File: config.mk
export PLATFORM = asap7
export DESIGN_NAME = dmem_arbiter_flat
export DESIGN_NICKNAME = d
export VERILOG_FILES = /design/src/rtl/dmem_arb_pkg.sv /design/src/rtl/dmem_arbiter_if.sv /design/src/rtl/dmem_rr_arbiter.sv /design/src/rtl/dmem_arbiter.sv /design/src/flat_wrapper.sv
export SDC_FILE = /design/constraint.sdc
export NUM_CORES = 1
export LEC_CHECK = 0
export ABC_AREA = 1
export ABC_CLOCK_PERIOD_IN_PS = 3220
export BUFFER_PORTS_ARGS = -buffer_cell BUFx2_ASAP7_75t_R
export CAP_MARGIN = 20
export CELL_PAD_IN_SITES_DETAIL_PLACEMENT = 0
export CELL_PAD_IN_SITES_GLOBAL_PLACEMENT = 1
export CORE_UTILIZATION = 44
export CORNER = WC
export CTS_BUF_LIST = BUFx2_ASAP7_75t_R BUFx4_ASAP7_75t_R BUFx8_ASAP7_75t_R
export CTS_CLUSTER_DIAMETER = 50
export DETAILED_ROUTE_END_ITERATION = 7
export PLACE_DENSITY_LB_ADDON = 0.12
export SYNTH_ARGS = -nofsm -noshare
export SYNTH_HDL_FRONTEND = slang
export SYNTH_HIERARCHICAL = 1
export SYNTH_MINIMUM_KEEP_SIZE = 0
export SYNTH_SLANG_ARGS = --single-unit
File: constraint.sdc
# times in ps, capacitances in fF
create_clock -name clk -period 3220 [get_ports clk]
set_clock_uncertainty 15 [all_clocks]
set_input_delay 644 -clock clk [delete_from_list [all_inputs] [get_ports clk]]
set_output_delay 644 -clock clk [all_outputs]
set_load 2 [all_outputs]
File: src/rtl/dmem_arb_pkg.sv
// dmem_arb_pkg: shared types and constants for the data-memory arbiter.
package dmem_arb_pkg;

    localparam int CMD_ADDR_W = 8;
    localparam int CMD_DATA_W = 32;

    localparam logic PORT_LSU = 1'b0;
    localparam logic PORT_AUX = 1'b1;

    typedef enum logic [1:0] {
        IDLE  = 2'd0,
        ISSUE = 2'd1,
        WAIT  = 2'd2,
        RESP  = 2'd3
    } state_e;

    typedef struct packed {
        logic                      owner;
        logic                      we;
        logic [CMD_DATA_W/8-1:0]   mask;
        logic [CMD_ADDR_W-1:0]     addr;
        logic [CMD_DATA_W-1:0]     wdata;
    } cmd_t;

endpackage

File: src/rtl/dmem_arbiter_if.sv
// dmem_arbiter_if: one requester port of the data-memory arbiter.
// master = requester side, slave = arbiter side.
interface dmem_arbiter_if
    import dmem_arb_pkg::*;
#(
    parameter int ADDR_W = CMD_ADDR_W,
    parameter int DATA_W = CMD_DATA_W
);
    logic                  req_valid;
    logic                  req_ready;
    logic                  we;
    logic [DATA_W/8-1:0]   mask;
    logic [ADDR_W-1:0]     addr;
    logic [DATA_W-1:0]     wdata;
    logic                  rsp_valid;
    logic                  rsp_err;
    logic [DATA_W-1:0]     rdata;

    modport master (
        output req_valid, we, mask, addr, wdata,
        input  req_ready, rsp_valid, rsp_err, rdata
    );

    modport slave (
        input  req_valid, we, mask, addr, wdata,
        output req_ready, rsp_valid, rsp_err, rdata
    );
endinterface

File: src/rtl/dmem_rr_arbiter.sv
// dmem_rr_arbiter: 2-way grant logic for the data-memory arbiter.
// DMEM_ARB_RR_EN defined: round-robin on a tie (port not granted last wins).
// DMEM_ARB_RR_EN undefined: fixed priority, port 0 wins a tie.
module dmem_rr_arbiter
    import dmem_arb_pkg::*;
(
    input  logic       clk,
    input  logic       rst,
    input  logic [1:0] req,
    input  logic       grant_en,
    output logic [1:0] grant
);
`ifdef DMEM_ARB_RR_EN
    logic last_q;

    // Tie goes to the port that did not win the previous grant.
    always_comb begin
        grant = req;
        if (req == 2'b11) begin
            grant = (last_q == PORT_AUX) ? 2'b01 : 2'b10;
        end
    end

    // Remember the most recent winner; reset makes port 0 win the first tie.
    always_ff @(posedge clk or posedge rst) begin
        if (rst) begin
            last_q <= PORT_AUX;
        end else if (grant_en && (req != 2'b00)) begin
            last_q <= grant[1];
        end
    end
`else
    logic unused_rr;
    assign unused_rr = clk ^ rst ^ grant_en;

    // Fixed priority: port 0 always wins a tie.
    always_comb begin
        grant = req;
        if (req == 2'b11) begin
            grant = 2'b01;
        end
    end
`endif
endmodule

File: src/rtl/dmem_arbiter.sv
// dmem_arbiter: two-port arbiter and sequencer in front of the data memory
// wrapper. One access at a time: IDLE -> ISSUE -> (WAIT) -> RESP -> IDLE.
// Configuration macro: DMEM_ARB_RR_EN selects round-robin tie-breaking.
module dmem_arbiter
    import dmem_arb_pkg::*;
#(
    parameter int ADDR_W  = CMD_ADDR_W,
    parameter int DATA_W  = CMD_DATA_W,
    parameter int TIMEOUT = 15
) (
    input  logic                clk,
    input  logic                rst,
    dmem_arbiter_if.slave       r0,
    dmem_arbiter_if.slave       r1,
    output logic                mem_we_re,
    output logic                mem_request,
    output logic                mem_load,
    output logic [DATA_W/8-1:0] mem_mask,
    output logic [ADDR_W-1:0]   mem_address,
    output logic [DATA_W-1:0]   mem_data_in,
    input  logic                mem_valid,
    input  logic [DATA_W-1:0]   mem_data_out
);
    localparam int CNT_W = $clog2(TIMEOUT);
    localparam logic [CNT_W-1:0] CNT_LAST = CNT_W'(TIMEOUT - 1);

    state_e            state;
    cmd_t              cmd;
    logic              err_q;
    logic [CNT_W-1:0]  cnt;
    logic [DATA_W-1:0] rdata0_q;
    logic [DATA_W-1:0] rdata1_q;
    logic [1:0]        req;
    logic [1:0]        grant;
    logic              in_idle;
    logic              timed_out;

    assign req       = {r1.req_valid, r0.req_valid};
    assign in_idle   = (state == IDLE);
    assign timed_out = (cnt == CNT_LAST);

    dmem_rr_arbiter u_rr (
        .clk      (clk),
        .rst      (rst),
        .req      (req),
        .grant_en (in_idle),
        .grant    (grant)
    );

    // Sequencer state and command latch; the latch loads on the accept edge.
    always_ff @(posedge clk or posedge rst) begin
        if (rst) begin
            state <= IDLE;
            cmd   <= '0;
        end else begin
            case (state)
                IDLE: begin
                    if (grant != 2'b00) begin
                        state      <= ISSUE;
                        cmd.owner  <= grant[1];
                        cmd.we     <= grant[1] ? r1.we    : r0.we;
                        cmd.mask   <= grant[1] ? r1.mask  : r0.mask;
                        cmd.addr   <= grant[1] ? r1.addr  : r0.addr;
                        cmd.wdata  <= grant[1] ? r1.wdata : r0.wdata;
                    end
                end
                ISSUE:   state <= cmd.we ? RESP : WAIT;
                WAIT: begin
                    if (mem_valid || timed_out) begin
                        state <= RESP;
                    end
                end
                RESP:    state <= IDLE;
                default: state <= IDLE;
            endcase
        end
    end

    // Load completion: capture memory data or force an error after the timeout.
    always_ff @(posedge clk or posedge rst) begin
        if (rst) begin
            err_q    <= 1'b0;
            cnt      <= '0;
            rdata0_q <= '0;
            rdata1_q <= '0;
        end else if (state == ISSUE) begin
            err_q <= 1'b0;
            cnt   <= '0;
        end else if (state == WAIT) begin
            if (mem_valid) begin
                err_q <= 1'b0;
                if (cmd.owner == PORT_AUX) rdata1_q <= mem_data_out;
                else                       rdata0_q <= mem_data_out;
            end else if (timed_out) begin
                err_q <= 1'b1;
                if (cmd.owner == PORT_AUX) rdata1_q <= '0;
                else                       rdata0_q <= '0;
            end else begin
                cnt <= cnt + CNT_W'(1);
            end
        end
    end

    assign mem_request = (state == ISSUE);
    assign mem_we_re   = mem_request &  cmd.we;
    assign mem_load    = mem_request & ~cmd.we;
    assign mem_mask    = cmd.mask;
    assign mem_address = cmd.addr;
    assign mem_data_in = cmd.wdata;

    assign r0.req_ready = ~rst & in_idle & grant[0];
    assign r1.req_ready = ~rst & in_idle & grant[1];

    assign r0.rsp_valid = (state == RESP) & (cmd.owner == PORT_LSU);
    assign r1.rsp_valid = (state == RESP) & (cmd.owner == PORT_AUX);
    assign r0.rsp_err   = r0.rsp_valid & err_q;
    assign r1.rsp_err   = r1.rsp_valid & err_q;
    assign r0.rdata     = rdata0_q;
    assign r1.rdata     = rdata1_q;
endmodule

File: src/flat_wrapper.sv
// flat-port wrapper written by rule: the top's interface ports become plain ports
module dmem_arbiter_flat import dmem_arb_pkg::*;
#(
    parameter int ADDR_W  = CMD_ADDR_W,
    parameter int DATA_W  = CMD_DATA_W,
    parameter int TIMEOUT = 15
)
  (clk, rst, mem_we_re, mem_request, mem_load, mem_mask, mem_address, mem_data_in, mem_valid, mem_data_out, r0_req_valid, r0_we, r0_mask, r0_addr, r0_wdata, r0_req_ready, r0_rsp_valid, r0_rsp_err, r0_rdata, r1_req_valid, r1_we, r1_mask, r1_addr, r1_wdata, r1_req_ready, r1_rsp_valid, r1_rsp_err, r1_rdata);
  dmem_arbiter_if #(.ADDR_W(ADDR_W), .DATA_W(DATA_W)) r0_i ();
  dmem_arbiter_if #(.ADDR_W(ADDR_W), .DATA_W(DATA_W)) r1_i ();
  input  logic clk;
  input  logic rst;
  output logic mem_we_re;
  output logic mem_request;
  output logic mem_load;
  output logic [DATA_W/8-1:0] mem_mask;
  output logic [ADDR_W-1:0] mem_address;
  output logic [DATA_W-1:0] mem_data_in;
  input  logic mem_valid;
  input  logic [DATA_W-1:0] mem_data_out;
  input wire logic [$bits(r0_i.req_valid)-1:0] r0_req_valid;
  input wire logic [$bits(r0_i.we)-1:0] r0_we;
  input wire logic [$bits(r0_i.mask)-1:0] r0_mask;
  input wire logic [$bits(r0_i.addr)-1:0] r0_addr;
  input wire logic [$bits(r0_i.wdata)-1:0] r0_wdata;
  output wire logic [$bits(r0_i.req_ready)-1:0] r0_req_ready;
  output wire logic [$bits(r0_i.rsp_valid)-1:0] r0_rsp_valid;
  output wire logic [$bits(r0_i.rsp_err)-1:0] r0_rsp_err;
  output wire logic [$bits(r0_i.rdata)-1:0] r0_rdata;
  input wire logic [$bits(r1_i.req_valid)-1:0] r1_req_valid;
  input wire logic [$bits(r1_i.we)-1:0] r1_we;
  input wire logic [$bits(r1_i.mask)-1:0] r1_mask;
  input wire logic [$bits(r1_i.addr)-1:0] r1_addr;
  input wire logic [$bits(r1_i.wdata)-1:0] r1_wdata;
  output wire logic [$bits(r1_i.req_ready)-1:0] r1_req_ready;
  output wire logic [$bits(r1_i.rsp_valid)-1:0] r1_rsp_valid;
  output wire logic [$bits(r1_i.rsp_err)-1:0] r1_rsp_err;
  output wire logic [$bits(r1_i.rdata)-1:0] r1_rdata;
  assign r0_i.req_valid = r0_req_valid;
  assign r0_i.we = r0_we;
  assign r0_i.mask = r0_mask;
  assign r0_i.addr = r0_addr;
  assign r0_i.wdata = r0_wdata;
  assign r0_req_ready = r0_i.req_ready;
  assign r0_rsp_valid = r0_i.rsp_valid;
  assign r0_rsp_err = r0_i.rsp_err;
  assign r0_rdata = r0_i.rdata;
  assign r1_i.req_valid = r1_req_valid;
  assign r1_i.we = r1_we;
  assign r1_i.mask = r1_mask;
  assign r1_i.addr = r1_addr;
  assign r1_i.wdata = r1_wdata;
  assign r1_req_ready = r1_i.req_ready;
  assign r1_rsp_valid = r1_i.rsp_valid;
  assign r1_rsp_err = r1_i.rsp_err;
  assign r1_rdata = r1_i.rdata;
  dmem_arbiter #(.ADDR_W(ADDR_W), .DATA_W(DATA_W), .TIMEOUT(TIMEOUT)) u_core (.clk(clk), .rst(rst), .r0(r0_i), .r1(r1_i), .mem_we_re(mem_we_re), .mem_request(mem_request), .mem_load(mem_load), .mem_mask(mem_mask), .mem_address(mem_address), .mem_data_in(mem_data_in), .mem_valid(mem_valid), .mem_data_out(mem_data_out));
endmodule
# ---- After elaboration in Yosys (flattened, before gate mapping)
# Index checks and enable logic that the tools add are counted.
dict set report totals {
  register_bits 117
  wordCells 70
}
dict set report op_classes {
  bitwise 13
  n_eq_ne 9
  addsub 1
  n_mux 25
  n_reduce_logical 12
}
# operator n
set ops {}
lappend ops {{32-bit two-way mux} 9}
lappend ops {{4-bit two-way mux} 5}
lappend ops {{1-bit bitwise AND} 9}
lappend ops {{8-bit two-way mux} 1}
lappend ops {{2-bit one-hot mux with 4 select lines} 1}
lappend ops {{4-bit AND reduction} 2}
lappend ops {{2-bit == test, second input constant} 3}
lappend ops {{1-bit two-way mux} 6}
lappend ops {{2-bit two-way mux} 3}
lappend ops {{2-bit by 1-bit != test with 1-bit output, second input constant} 3}
lappend ops {{2-bit AND reduction} 3}
lappend ops {{2-bit nonzero test} 3}
lappend ops {{4-bit by 1-bit adder with 4-bit output, second input constant} 1}
lappend ops {{4-bit == test, second input constant} 1}
lappend ops {{1-bit inverter} 4}
lappend ops {{3-bit AND reduction} 1}
lappend ops {{3-bit nonzero test} 1}
lappend ops {{2-bit by 1-bit == test with 1-bit output, second input constant} 1}
lappend ops {{2-bit logical NOT} 1}
lappend ops {{2-bit != test, second input constant} 1}
lappend ops {{1-bit logical OR} 1}

# ---- Depth between registers and ports, before layout
# Gate-level depths: netlist (run 1).
dict set report depth {
  word_depth 5
  ltp_mapped 7
}

# ---- Cells and area by module
# The synthesis (run 1) kept the hierarchy.
# mod area_per_inst_um2 n_inst seq_area_each_um2 cells_each
set by_module_without_submodules {}
lappend by_module_without_submodules {dmem_arbiter 93.983 1 44.352 716}
lappend by_module_without_submodules {dmem_rr_arbiter 0.277 1 0.000 3}

# ---- Worst setup path before layout (run 1)
# No wires, ideal clock.
dict set report synth_path {
  path_kind {input to output}
  from {in rst}
  to {out r0_req_ready}
  required_ps 2561.0
  path_slack_ps 1223.6
  path_stages 2
  path_buffers 0
  arrival_ps 1337.4
  cell_sequence {INVx1 -> AND3x1}
}
dict set report synth_between {
  elab_chain_cells 3
}
# element line_no
set synth_lines {}
lappend synth_lines {{from (decl)} flat_wrapper.sv:12} ;# input logic rst;
lappend synth_lines {{1-bit inverter} dmem_arbiter.sv:111} ;# assign r0.req_ready = ~rst & in_idle & grant[0];
lappend synth_lines {{1-bit bitwise AND (2 in a row)} dmem_arbiter.sv:111}
lappend synth_lines {{to (decl)} flat_wrapper.sv:26} ;# output wire logic [$bits(r0_i.req_ready)-1:0] r0_req_ready;
# No other way between the ends.

# ---- Final worst setup path (run 1)
# Same ends and word-level chain as after synthesis.

==> flow_results.xml, run 1 <==
<?xml version="1.0" encoding="UTF-8"?>
<metrics>
  <group name="detailed_routing">
    <metric name="remaining_drc_errors" unit="">0</metric>
    <metric name="routed_via_density" unit="">6.12</metric>
    <metric name="route.detailed.wl_per_inst" unit="um">1.86</metric>
    <metric name="firstDrtPassIters" unit="">4</metric>
    <metric name="dr.first_iter.drc_count" unit="">144</metric>
    <metric name="route.vias.total" unit="">6943</metric>
    <metric name="route.final.wire_length" unit="um">2110</metric>
    <metric name="ant_nets" unit="">0</metric>
  </group>
  <group name="setup_path">
    <metric name="cp_common_cell" unit="">BUFx2</metric>
    <metric name="crit_chain" unit="">BUFx2, INVx4, AND3x1, BUFx2</metric>
    <metric name="worstReg2RegStart" unit="">u_core/cmd[45]$_DFFE_PP0P_</metric>
    <metric name="setup.worst_path.start_class" unit="">input pin</metric>
    <metric name="r2r_setup_slack" unit="ps">2546</metric>
    <metric name="worst-path-max-fanout" unit="">47</metric>
    <metric name="highest_delay_cell_along_the_critical_path" unit="">INVx4</metric>
    <metric name="end_kind" unit="">primary output</metric>
    <metric name="critPathArrivalTime" unit="ps">850</metric>
    <metric name="crit_family" unit="">buffers and inverters</metric>
    <metric name="worst-endpoint-required" unit="ps">2561</metric>
    <metric name="cell_depth_of_the_worst_flop_to_flop_path" unit="">5</metric>
    <metric name="crit-reg2reg-capture" unit="">u_core/r0.rdata[29]$_DFFE_PP0P_</metric>
    <metric name="critical-path-max-stage-delay" unit="ps">70</metric>
    <metric name="path_type_of_the_worst_setup_path" unit="">in -&gt; out</metric>
    <metric name="crit_buf_inv" unit="">3</metric>
  </group>
  <group name="power_and_ir_drop">
    <metric name="p_leak" unit="nW">1110</metric>
    <metric name="power_per_cell_area" unit="nW/um2">1590</metric>
    <metric name="vdd.ir_drop.worst" unit="mV">0.435</metric>
  </group>
  <group name="clocking">
    <metric name="cts_setup_buffers" unit="">0</metric>
    <metric name="clkLatencyLatePin" unit="ps">111</metric>
    <metric name="clock_tree_from_tritoncts" unit="">built</metric>
    <metric name="cts-root-to-sink-buffers" unit="">2</metric>
    <metric name="cts.hold.buffers_added" unit="">0</metric>
    <metric name="htree_num_levels" unit="">4</metric>
    <metric name="cts_root_buffer" unit="">BUFx4</metric>
    <metric name="quantity_of_gates_resized_following_cts" unit="">0</metric>
    <metric name="clock_sink_count" unit="">117</metric>
    <metric name="path_clk_slew" unit="ps">24</metric>
    <metric name="numCtsBuffers" unit="">17</metric>
  </group>
  <group name="timing">
    <metric name="final_min_period_over_clock_period" unit="%">46.9</metric>
    <metric name="worst_slew_margin_rel" unit="%">15.2</metric>
    <metric name="rsz0062_at_grt" unit="">false</metric>
    <metric name="tns" unit="ps">0</metric>
    <metric name="worst-slew-pin-transition" unit="ps">271</metric>
    <metric name="timing.final.hold_violations" unit="">0</metric>
    <metric name="maxSlewViolCount" unit="">0</metric>
    <metric name="setup-violations-final" unit="">0</metric>
    <metric name="upper_clock_frequency_limit" unit="MHz">663</metric>
    <metric name="finalWorstPathRequiredPeriod" unit="ps">1509</metric>
  </group>
  <group name="synth">
    <metric name="post-synth-top-count-cell" unit="">INVx1</metric>
    <metric name="syn-cell-area" unit="um2">94.3</metric>
    <metric name="ys_ff_latch" unit="">117</metric>
    <metric name="yosys_most_used_dff" unit="">DFFASRHQNx1</metric>
    <metric name="cell_count_after_synthesis" unit="">719</metric>
    <metric name="syn-mean-instance-area" unit="um2">0.131</metric>
    <metric name="synthArstFlopShare" unit="%">100</metric>
    <metric name="yosysWarnings" unit="">34</metric>
    <metric name="synth_top_area_share" unit="%">47.1</metric>
    <metric name="synthDominantAreaCellType" unit="">DFFASRHQNx1</metric>
    <metric name="synth_area_leaders" unit="">DFFASRHQNx1 47%, OAI21x1 8.4%, INVx1 7.1%, OR4x1 6.9%, BUFx2 6.4%</metric>
    <metric name="yosysSeqAreaShare" unit="%">47.1</metric>
    <metric name="synth_commonest_cells" unit="">153 x INVx1, 117 x DFFASRHQNx1, 83 x BUFx2, 68 x OAI21x1, 64 x OR4x1</metric>
    <metric name="number_of_distinct_library_cells_after_synthesis" unit="">27</metric>
  </group>
  <group name="global_route">
    <metric name="grt_pass1_wl" unit="um">3360</metric>
    <metric name="track_usage" unit="%">9.38</metric>
    <metric name="first_global_vias" unit="">6560</metric>
    <metric name="grt_remaining_overflow" unit="">0</metric>
    <metric name="grt_start_max_net_pins" unit="">63</metric>
  </group>
  <group name="hold_path">
    <metric name="holdCritStartpoint" unit="">u_core/r1.rdata[2]$_DFFE_PP0P_</metric>
    <metric name="worst_hold_path.endpoint" unit="">u_core/r1.rdata[2]$_DFFE_PP0P_</metric>
    <metric name="timing.hold.worst.class" unit="">reg -&gt; reg</metric>
    <metric name="holdPathStages" unit="">1</metric>
  </group>
  <group name="floorplan">
    <metric name="floorplan.io_pins" unit="">244</metric>
    <metric name="floorplan.core_area" unit="um2">209</metric>
    <metric name="floorplan.initialDensity" unit="%">45.2</metric>
    <metric name="die_width" unit="um">16.6</metric>
    <metric name="die_area" unit="um2">277</metric>
    <metric name="die_h" unit="um">16.6</metric>
    <metric name="placement_rows" unit="">53</metric>
  </group>
  <group name="place">
    <metric name="postPlaceCellArea" unit="um2">114</metric>
    <metric name="portBuffers" unit="">243</metric>
    <metric name="detailed_place_hpwl" unit="um">1550</metric>
    <metric name="gp_congestion" unit="">0.537</metric>
  </group>
  <group name="layout">
    <metric name="layout-drive-gt1-share" unit="%">38.4</metric>
    <metric name="syn_to_final_growth" unit="%">25.3</metric>
    <metric name="postLayoutCellArea" unit="um2">118</metric>
    <metric name="filler_cell_count" unit="">1278</metric>
    <metric name="antenna-diode-count" unit="">0</metric>
    <metric name="nets" unit="">1143</metric>
  </group>
  <group name="run_status">
    <metric name="outcome" unit="">finished, final reports clean</metric>
  </group>
  <group name="job">
    <metric name="cap_violations" unit="">0</metric>
  </group>
</metrics>
[cell usage in the layout, fill, tap and decap left out, types with 2 or more instances in the layout]
| master | instances |
|---|---|
| OR4x1 | 64 |
| BUFx8 | 19 |
| NOR2x1 | 6 |
| NAND3x1 | 2 |
| OAI21x1 | 68 |
| AND2x2 | 47 |
| INVx2 | 7 |
| NOR3x2 | 2 |
| INVx4 | 5 |
| TIEHIx1 | 117 |
| INVx1 | 149 |
| INVx5 | 2 |
| NOR2x2 | 2 |
| AND3x1 | 6 |
| AOI21x1 | 5 |
| NAND2x1 | 52 |
| XOR2x2 | 2 |
| OA21x2 | 47 |
| INVx3 | 6 |
| BUFx2 | 251 |
| DFFASRHQNx1 | 117 |
| AO21x1 | 45 |
[layer usage]
metal  global-route usage [%]  routed length, um
M7                          0                  0
M6                          0                  0
M5                       3.90                135
M4                       4.92                241
M2                       20.5                771
M3                       17.3                958
[state kept, by name (all words and copies together) (netlist names)]
| signal | flops |
|---|---|
| u_core/mem_address | 8 |
| u_core/r0.rdata | 32 |
| u_core/r1.rdata | 32 |
| u_core/mem_mask | 4 |
| u_core/cmd | 2 |
| u_core/mem_data_in | 32 |
| u_core/state | 2 |
| u_core/cnt | 4 |
| u_core/err_q | 1 |
[power breakdown]
part	internal (mW)	leakage, nW	total, mW	switching, mW
clock	0.0173	78.9	0.0309	0.0136
sequential	0.0593	290	0.0729	0.0133
combinational	0.0384	742	0.0841	0.0450
[per-stage QoR]
stage / power, mW / util [%] / hold slack, ps / std cells / worst slack [ps]
6_report: 0.188 / 56.6 / 66.0 / 1135 / 1711
4_1_cts: 0.190 / 56.6 / 67.3 / 1135 / 1708
2_1_floorplan: 0.139 / - / 64.1 / 835 / 1224
3_5_place_dp: 0.159 / 54.5 / 67.3 / 1103 / 1709
5_1_grt: 0.196 / 56.6 / 68.8 / 1135 / 1696
3_3_place_gp: 0.158 / 54.5 / 66.3 / 1103 / 1710
[cells by family after synthesis]
group | after synthesis | share of synthesized area [%]
xor gates and xnor gates | 2 | 0.340
buffers and inverters | 248 | 15.1
DFF | 117 | 47.1
other | 1 | 0.0464
and+or+nand+nor | 185 | 19.0
AOI/OAI and AO/OA | 166 | 18.4
[worst max path at each step]
stage               from           end  slack, ps  cells after the start
floorplan            rst  r0_req_ready       1224                      2
global placement     rst  r0_req_ready       1710                      4
detailed placement   rst  r0_req_ready       1709                      4
CTS                  rst  r0_req_ready       1708                      4
global route         rst  r0_req_ready       1696                      4
finish               rst  r0_req_ready       1711                      4
[cell type report]
type / instances / area, um2 / share of cell area (%)
clock inverters: 12 / 0.948 / 0.802
multi-input cells: 353 / 35.6 / 30.2
clock buffers: 20 / 3.43 / 2.90
flip-flops and latches: 117 / 44.4 / 37.6
tie cells: 117 / 5.12 / 4.33
inverters: 157 / 7.06 / 5.97
repair buffers: 253 / 18.5 / 15.7
well taps: 106 / 3.09 / 2.62
Note: power is estimated with default switching activity, not from simulation.
==> run 2, diff against run 1 <==
--- a/config.mk
+++ b/config.mk
@@ -6,12 +6,12 @@
 export NUM_CORES = 1
 export LEC_CHECK = 0
 export ABC_AREA = 1
-export ABC_CLOCK_PERIOD_IN_PS = 3220
+export ABC_CLOCK_PERIOD_IN_PS = 1310
 export BUFFER_PORTS_ARGS = -buffer_cell BUFx2_ASAP7_75t_R
 export CAP_MARGIN = 20
 export CELL_PAD_IN_SITES_DETAIL_PLACEMENT = 0
 export CELL_PAD_IN_SITES_GLOBAL_PLACEMENT = 1
-export CORE_UTILIZATION = 44
+export CORE_UTILIZATION = 37
 export CORNER = WC
 export CTS_BUF_LIST = BUFx2_ASAP7_75t_R BUFx4_ASAP7_75t_R BUFx8_ASAP7_75t_R
 export CTS_CLUSTER_DIAMETER = 50
==> constraint.sdc (replaced) <==
# times in ps, capacitances in fF
create_clock -name clk -period 1310 [get_ports clk]
set_clock_uncertainty 15 [all_clocks]
set_input_delay 262 -clock clk [delete_from_list [all_inputs] [get_ports clk]]
set_output_delay 262 -clock clk [all_outputs]
set_load 2 [all_outputs]
==> run 2 against run 1 <==
  * Flip-flop and latch count did not move
  * Largest power group unchanged
  * Sequential power rose by 150%
  * Cell area hardly changed
  * Worst hold slack improved by 0.22 ps
  * Non-clock buffer count fell by 3
  * Die area up 17%
==> flow_results.xml, run 2 (synthesis gave the netlist of run 1 again) <==
<?xml version="1.0" encoding="UTF-8"?>
<metrics>
  <group name="setup_path">
    <metric name="worst-path-max-fanout" unit="">50</metric>
    <metric name="setup.worst_path.start_class" unit="">input pin</metric>
    <metric name="path_type_of_the_worst_setup_path" unit="">in -&gt; out</metric>
    <metric name="worst-endpoint-required" unit="ps">1033</metric>
    <metric name="critPathArrivalTime" unit="ps">511</metric>
    <metric name="end_kind" unit="">primary output</metric>
  </group>
  <group name="global_route">
    <metric name="first_global_vias" unit="">6621</metric>
    <metric name="grt_pass1_wl" unit="um">3420</metric>
    <metric name="grt_start_max_net_pins" unit="">92</metric>
    <metric name="track_usage" unit="%">8.28</metric>
    <metric name="grt_remaining_overflow" unit="">0</metric>
  </group>
  <group name="floorplan">
    <metric name="floorplan.initialDensity" unit="%">37.8</metric>
    <metric name="die_area" unit="um2">323</metric>
    <metric name="placement_rows" unit="">58</metric>
    <metric name="floorplan.core_area" unit="um2">249</metric>
    <metric name="die_width" unit="um">18.0</metric>
    <metric name="die_h" unit="um">18.0</metric>
    <metric name="floorplan.io_pins" unit="">244</metric>
  </group>
  <group name="timing">
    <metric name="finalWorstPathRequiredPeriod" unit="ps">788</metric>
    <metric name="setup_slack" unit="ps">522</metric>
    <metric name="timing.final.hold_violations" unit="">0</metric>
    <metric name="worst_slew_margin_rel" unit="%">12.7</metric>
    <metric name="setup-violations-final" unit="">0</metric>
    <metric name="maxSlewViolCount" unit="">0</metric>
    <metric name="worst-slew-pin-transition" unit="ps">279</metric>
    <metric name="upper_clock_frequency_limit" unit="MHz">1270</metric>
    <metric name="rsz0062_at_grt" unit="">false</metric>
    <metric name="worst_hold_slack" unit="ps">66.3</metric>
    <metric name="final_min_period_over_clock_period" unit="%">60.1</metric>
    <metric name="tns" unit="ps">0</metric>
  </group>
  <group name="layout">
    <metric name="postLayoutCellArea" unit="um2">118</metric>
    <metric name="layout-drive-gt1-share" unit="%">38.2</metric>
    <metric name="most-common-layout-cells" unit="">248 x BUFx2, 149 x INVx1, 117 x DFFASRHQNx1, 117 x TIEHIx1, 68 x OAI21x1</metric>
    <metric name="antenna-diode-count" unit="">0</metric>
    <metric name="final_util" unit="%">47.3</metric>
    <metric name="syn_to_final_growth" unit="%">25.3</metric>
    <metric name="nets" unit="">1140</metric>
    <metric name="most_common_cell_after_layout_fill_and_taps_aside" unit="">BUFx2</metric>
  </group>
  <group name="detailed_routing">
    <metric name="remaining_drc_errors" unit="">0</metric>
    <metric name="firstDrtPassIters" unit="">2</metric>
    <metric name="route.detailed.wl_per_inst" unit="um">1.91</metric>
    <metric name="route.final.wire_length" unit="um">2180</metric>
    <metric name="route.vias.total" unit="">6918</metric>
    <metric name="ant_nets" unit="">0</metric>
    <metric name="dr.first_iter.drc_count" unit="">125</metric>
    <metric name="routed_via_density" unit="">6.06</metric>
  </group>
  <group name="hold_path">
    <metric name="timing.hold.worst.class" unit="">reg -&gt; reg</metric>
  </group>
  <group name="place">
    <metric name="portBuffers" unit="">243</metric>
    <metric name="detailed_place_hpwl" unit="um">1600</metric>
    <metric name="postPlaceCellArea" unit="um2">114</metric>
    <metric name="gp_congestion" unit="">0.538</metric>
    <metric name="dpl_worst_slack" unit="ps">513</metric>
  </group>
  <group name="clocking">
    <metric name="cts.hold.buffers_added" unit="">0</metric>
    <metric name="cts-root-to-sink-buffers" unit="">2</metric>
    <metric name="clock_tree_from_tritoncts" unit="">built</metric>
    <metric name="clock_sink_count" unit="">117</metric>
    <metric name="quantity_of_gates_resized_following_cts" unit="">0</metric>
    <metric name="path_clk_slew" unit="ps">24</metric>
    <metric name="cts_root_buffer" unit="">BUFx4</metric>
    <metric name="numCtsBuffers" unit="">17</metric>
    <metric name="clkLatencyLatePin" unit="ps">113</metric>
    <metric name="htree_num_levels" unit="">4</metric>
    <metric name="cts_setup_buffers" unit="">0</metric>
  </group>
  <group name="power_and_ir_drop">
    <metric name="power_per_cell_area" unit="nW/um2">3890</metric>
    <metric name="vdd.ir_drop.worst" unit="mV">1.33</metric>
    <metric name="p_leak" unit="nW">1100</metric>
  </group>
  <group name="job">
    <metric name="cap_violations" unit="">0</metric>
  </group>
  <group name="run_status">
    <metric name="outcome" unit="">finished, final reports clean</metric>
  </group>
</metrics>
## run 2: routing by layer
layer,routed length [um],global-route usage (%),vias to the layer above
M1,-,-,2695
M2,860,19.0,3666
M3,939,14.4,414
M4,258,4.90,143
M5,122,3.06,0
M6,0,0,0
M7,0,0,-
## run 2: metrics by stage
stage / power (mW) / instances
floorplan: 0.341 / 835
global placement: 0.389 / 1110
detailed placement: 0.390 / 1110
CTS: 0.465 / 1142
global route: 0.481 / 1142
finish: 0.459 / 1142
## run 2: report_power, final
part,switching (mW),internal [mW],total [mW]
logic,0.111,0.0945,0.206
clock network,0.0369,0.0379,0.0749
registers,0.0326,0.146,0.179
## run 2: final cells by class
cell class                 instances  area, um2
tie                              117       5.12
timing repair buffer             250       18.3
tap                              116       3.38
multi-input combinational        353       35.6
inverter                         157       7.06
fill                            1493        131
clock inverter                    15       1.31
clock buffer                      17       2.90
sequential                       117       44.4
## run 2: path summary, 6_finish.rpt
check,from,to,slack [ps],cells past startpoint
max,r0_req_valid,r1_req_ready,522,4
min,u_core/r0.rdata[31]$_DFFE_PP0P_,u_core/r0.rdata[31]$_DFFE_PP0P_,66,1
max reg2reg,u_core/state[1]$_DFFE_PP0P_,u_core/cnt[1]$_DFFE_PP0P_,670,7
min reg2reg,u_core/r0.rdata[31]$_DFFE_PP0P_,u_core/r0.rdata[31]$_DFFE_PP0P_,66,1
max in group asynchronous,rst,u_core/r1.rdata[24]$_DFFE_PP0P_,945,3
min in group asynchronous,rst,u_core/r1.rdata[12]$_DFFE_PP0P_,151,2
## run 2: worst max-delay path: stages
cell,delay (ps)
BUFx2,34
NOR2x2,111
AND3x1,68
BUFx2,34
==> run 3, diff against run 2 <==
--- a/config.mk
+++ b/config.mk
@@ -6,7 +6,7 @@
 export NUM_CORES = 1
 export LEC_CHECK = 0
 export ABC_AREA = 1
-export ABC_CLOCK_PERIOD_IN_PS = 1310
+export ABC_CLOCK_PERIOD_IN_PS = 670
 export BUFFER_PORTS_ARGS = -buffer_cell BUFx2_ASAP7_75t_R
 export CAP_MARGIN = 20
 export CELL_PAD_IN_SITES_DETAIL_PLACEMENT = 0
==> constraint.sdc (replaced) <==
# times in ps, capacitances in fF
create_clock -name clk -period 670 [get_ports clk]
set_clock_uncertainty 15 [all_clocks]
set_input_delay 134 -clock clk [delete_from_list [all_inputs] [get_ports clk]]
set_output_delay 134 -clock clk [all_outputs]
set_load 2 [all_outputs]
==> run 3 against run 2 <==
  * Utilization rose by 0.24 points
  * Critical endpoint is now r0_rsp_err
  * Routed wire length increased by 1.2%
  * Largest cell class unchanged
  * First-iteration DRC count up 30%
  * Worst setup slack got worse by 460 ps
  * Critical path type is now reg -> out
  * Worst hold slack worse by 43 ps
  * Flip-flop and latch count stayed put
  * Clock power is 100% higher
  * Combinational power is 96% higher
  * Total power rose by 97%
  * Cell count up 0.35%
  * Cell area grew 0.51%
  * Count of clock-buffer cells in the layout rose by 2
==> flow_results.xml, run 3 (synthesis gave the netlist of run 1 again) <==
<?xml version="1.0" encoding="UTF-8"?>
<metrics>
  <group name="layout">
    <metric name="most-common-layout-cells" unit="">247 x BUFx2, 149 x INVx1, 117 x DFFASRHQNx1, 117 x TIEHIx1, 68 x OAI21x1</metric>
    <metric name="filler_cell_count" unit="">1506</metric>
    <metric name="finish.cell_count_without_fillers" unit="">1146</metric>
    <metric name="antenna-diode-count" unit="">0</metric>
    <metric name="nets" unit="">1144</metric>
    <metric name="syn_to_final_growth" unit="%">25.9</metric>
    <metric name="most_common_cell_after_layout_fill_and_taps_aside" unit="">BUFx2</metric>
    <metric name="layout-drive-gt1-share" unit="%">38.4</metric>
    <metric name="postLayoutCellArea" unit="um2">119</metric>
  </group>
  <group name="detailed_routing">
    <metric name="ant_nets" unit="">0</metric>
    <metric name="dr.first_iter.drc_count" unit="">162</metric>
    <metric name="route.vias.total" unit="">6988</metric>
    <metric name="m3_wirelength" unit="um">963</metric>
    <metric name="route.final.wire_length" unit="um">2210</metric>
    <metric name="route.detailed.wl_per_inst" unit="um">1.92</metric>
    <metric name="firstDrtPassIters" unit="">3</metric>
    <metric name="drt-m2-wl" unit="um">885</metric>
    <metric name="remaining_drc_errors" unit="">0</metric>
    <metric name="detailroute.wirelength.m4" unit="um">226</metric>
    <metric name="routed_via_density" unit="">6.10</metric>
  </group>
  <group name="power_and_ir_drop">
    <metric name="share_clk_of_total_power" unit="%">16.7</metric>
    <metric name="netSwitchingPower" unit="uW">353</metric>
    <metric name="combinational_power_share" unit="%">44.6</metric>
    <metric name="power_per_cell_area" unit="nW/um2">7610</metric>
    <metric name="p_int" unit="uW">550</metric>
    <metric name="sw_frac_of_total" unit="%">39.1</metric>
    <metric name="p_leak" unit="nW">1120</metric>
    <metric name="vdd.ir_drop.worst" unit="mV">2.55</metric>
    <metric name="power.sequential.fraction" unit="%">38.6</metric>
    <metric name="report.power.total" unit="uW">904</metric>
  </group>
  <group name="setup_path">
    <metric name="worst-endpoint-required" unit="ps">521</metric>
    <metric name="critical-path-max-stage-delay" unit="ps">120</metric>
    <metric name="path_type_of_the_worst_setup_path" unit="">reg -&gt; out</metric>
    <metric name="highest_delay_cell_along_the_critical_path" unit="">BUFx2</metric>
    <metric name="cp_common_cell" unit="">BUFx2</metric>
    <metric name="critPathArrivalTime" unit="ps">461</metric>
    <metric name="worst-path-max-fanout" unit="">34</metric>
    <metric name="setup.worst_path.start_class" unit="">flop</metric>
    <metric name="crit_chain" unit="">BUFx2, AND3x1, AND2x2, BUFx2</metric>
    <metric name="end_kind" unit="">primary output</metric>
  </group>
  <group name="timing">
    <metric name="finalWorstPathRequiredPeriod" unit="ps">610</metric>
    <metric name="rsz0062_at_grt" unit="">false</metric>
    <metric name="worst-slew-pin-transition" unit="ps">257</metric>
    <metric name="worst_hold_slack" unit="ps">22.8</metric>
    <metric name="maxSlewViolCount" unit="">0</metric>
    <metric name="timing.final.hold_violations" unit="">0</metric>
    <metric name="upper_clock_frequency_limit" unit="MHz">1640</metric>
    <metric name="worst_slew_margin_rel" unit="%">19.6</metric>
    <metric name="final_min_period_over_clock_period" unit="%">91.0</metric>
    <metric name="setup-violations-final" unit="">0</metric>
    <metric name="tns" unit="ps">0</metric>
  </group>
  <group name="global_route">
    <metric name="first_global_vias" unit="">6494</metric>
    <metric name="track_usage" unit="%">8.25</metric>
    <metric name="grt_remaining_overflow" unit="">0</metric>
    <metric name="grt_start_max_net_pins" unit="">55</metric>
    <metric name="grt_pass1_wl" unit="um">3390</metric>
  </group>
  <group name="clocking">
    <metric name="clock_tree_from_tritoncts" unit="">built</metric>
    <metric name="cts.hold.buffers_added" unit="">0</metric>
    <metric name="clock_sink_count" unit="">117</metric>
    <metric name="htree_num_levels" unit="">4</metric>
    <metric name="quantity_of_gates_resized_following_cts" unit="">0</metric>
    <metric name="cts-root-to-sink-buffers" unit="">2</metric>
    <metric name="numCtsBuffers" unit="">17</metric>
    <metric name="cts_setup_buffers" unit="">0</metric>
    <metric name="cts_root_buffer" unit="">BUFx4</metric>
    <metric name="path_clk_slew" unit="ps">24</metric>
    <metric name="clkLatencyLatePin" unit="ps">112</metric>
  </group>
  <group name="floorplan">
    <metric name="floorplan.io_pins" unit="">244</metric>
    <metric name="floorplan.core_area" unit="um2">249</metric>
    <metric name="die_area" unit="um2">323</metric>
    <metric name="placement_rows" unit="">58</metric>
    <metric name="die_width" unit="um">18.0</metric>
    <metric name="die_h" unit="um">18.0</metric>
    <metric name="floorplan.initialDensity" unit="%">37.8</metric>
  </group>
  <group name="place">
    <metric name="postPlaceCellArea" unit="um2">114</metric>
    <metric name="placedCellCount" unit="">1114</metric>
    <metric name="detailed_place_hpwl" unit="um">1640</metric>
    <metric name="portBuffers" unit="">243</metric>
    <metric name="gp_congestion" unit="">0.539</metric>
  </group>
  <group name="job">
    <metric name="cap_violations" unit="">0</metric>
  </group>
  <group name="run_status">
    <metric name="outcome" unit="">finished, final reports clean</metric>
  </group>
  <group name="hold_path">
    <metric name="timing.hold.worst.class" unit="">in -&gt; async</metric>
  </group>
</metrics>
==> run 3: routing by layer <==
metal	up-vias	part of all wire [%]	track usage, %
M1	2704	-	-
M5	2	5.9	3.52
M2	3706	40	19.2
M6	2	0	0
M7	-	0	0
M4	135	10	3.93
M3	439	44	14.5
==> run 3: area by class of cell <==
cell class	instances	area, um2	share of cell area [%]
Multi-Input combinational cell	353	35.6	30.0
Clock buffer	19	3.15	2.65
Timing Repair Buffer	254	18.7	15.8
Tap cell	116	3.38	2.85
Clock inverter	13	1.24	1.04
Tie cell	117	5.12	4.31
Inverter	157	7.07	5.96
Sequential cell	117	44.4	37.4
==> run 3: through the flow <==
step	util (%)	worst slack [ps]
final	47.6	60.4
after CTS	47.6	54.3
after detailed placement	45.8	153
after floorplan	-	11.9
after global routing	47.6	39.3
after global placement	45.8	154
==> run 3: worst max-delay path, delay by kind of cell (launching register included) <==
kind | cells | cell delay (ps)
buffers and inverters | 2 | 153
and+or+nand+nor | 2 | 99
DFF | 1 | 93
==> run 3: worst paths after layout <==
kind,start,to,slack [ps],cells after the start
min,rst,u_core/r0.rdata[12]$_DFFE_PP0P_,23,2
max reg2reg,u_core/cnt[0]$_DFFE_PP0P_,u_core/r0.rdata[11]$_DFFE_PP0P_,144,6
max,u_core/cmd[45]$_DFFE_PP0P_,r0_rsp_err,60,4
min reg2reg,u_core/r0.rdata[6]$_DFFE_PP0P_,u_core/r0.rdata[6]$_DFFE_PP0P_,66,1
min in group clk,mem_valid,u_core/err_q$_DFFE_PP0P_,51,3
max in group asynchronous,rst,u_core/mem_data_in[20]$_DFFE_PP0P_,425,3
==> run 3: power by group through the flow <==
| stage | logic (mW) | clock network, mW | registers [mW] |
|---|---|---|---|
| after floorplan | 0.323 | 0 | 0.343 |
| after global placement | 0.407 | 0 | 0.353 |
| after detailed placement | 0.409 | 0 | 0.353 |
| after CTS | 0.409 | 0.154 | 0.350 |
| after global routing | 0.428 | 0.159 | 0.355 |
| final | 0.403 | 0.151 | 0.349 |
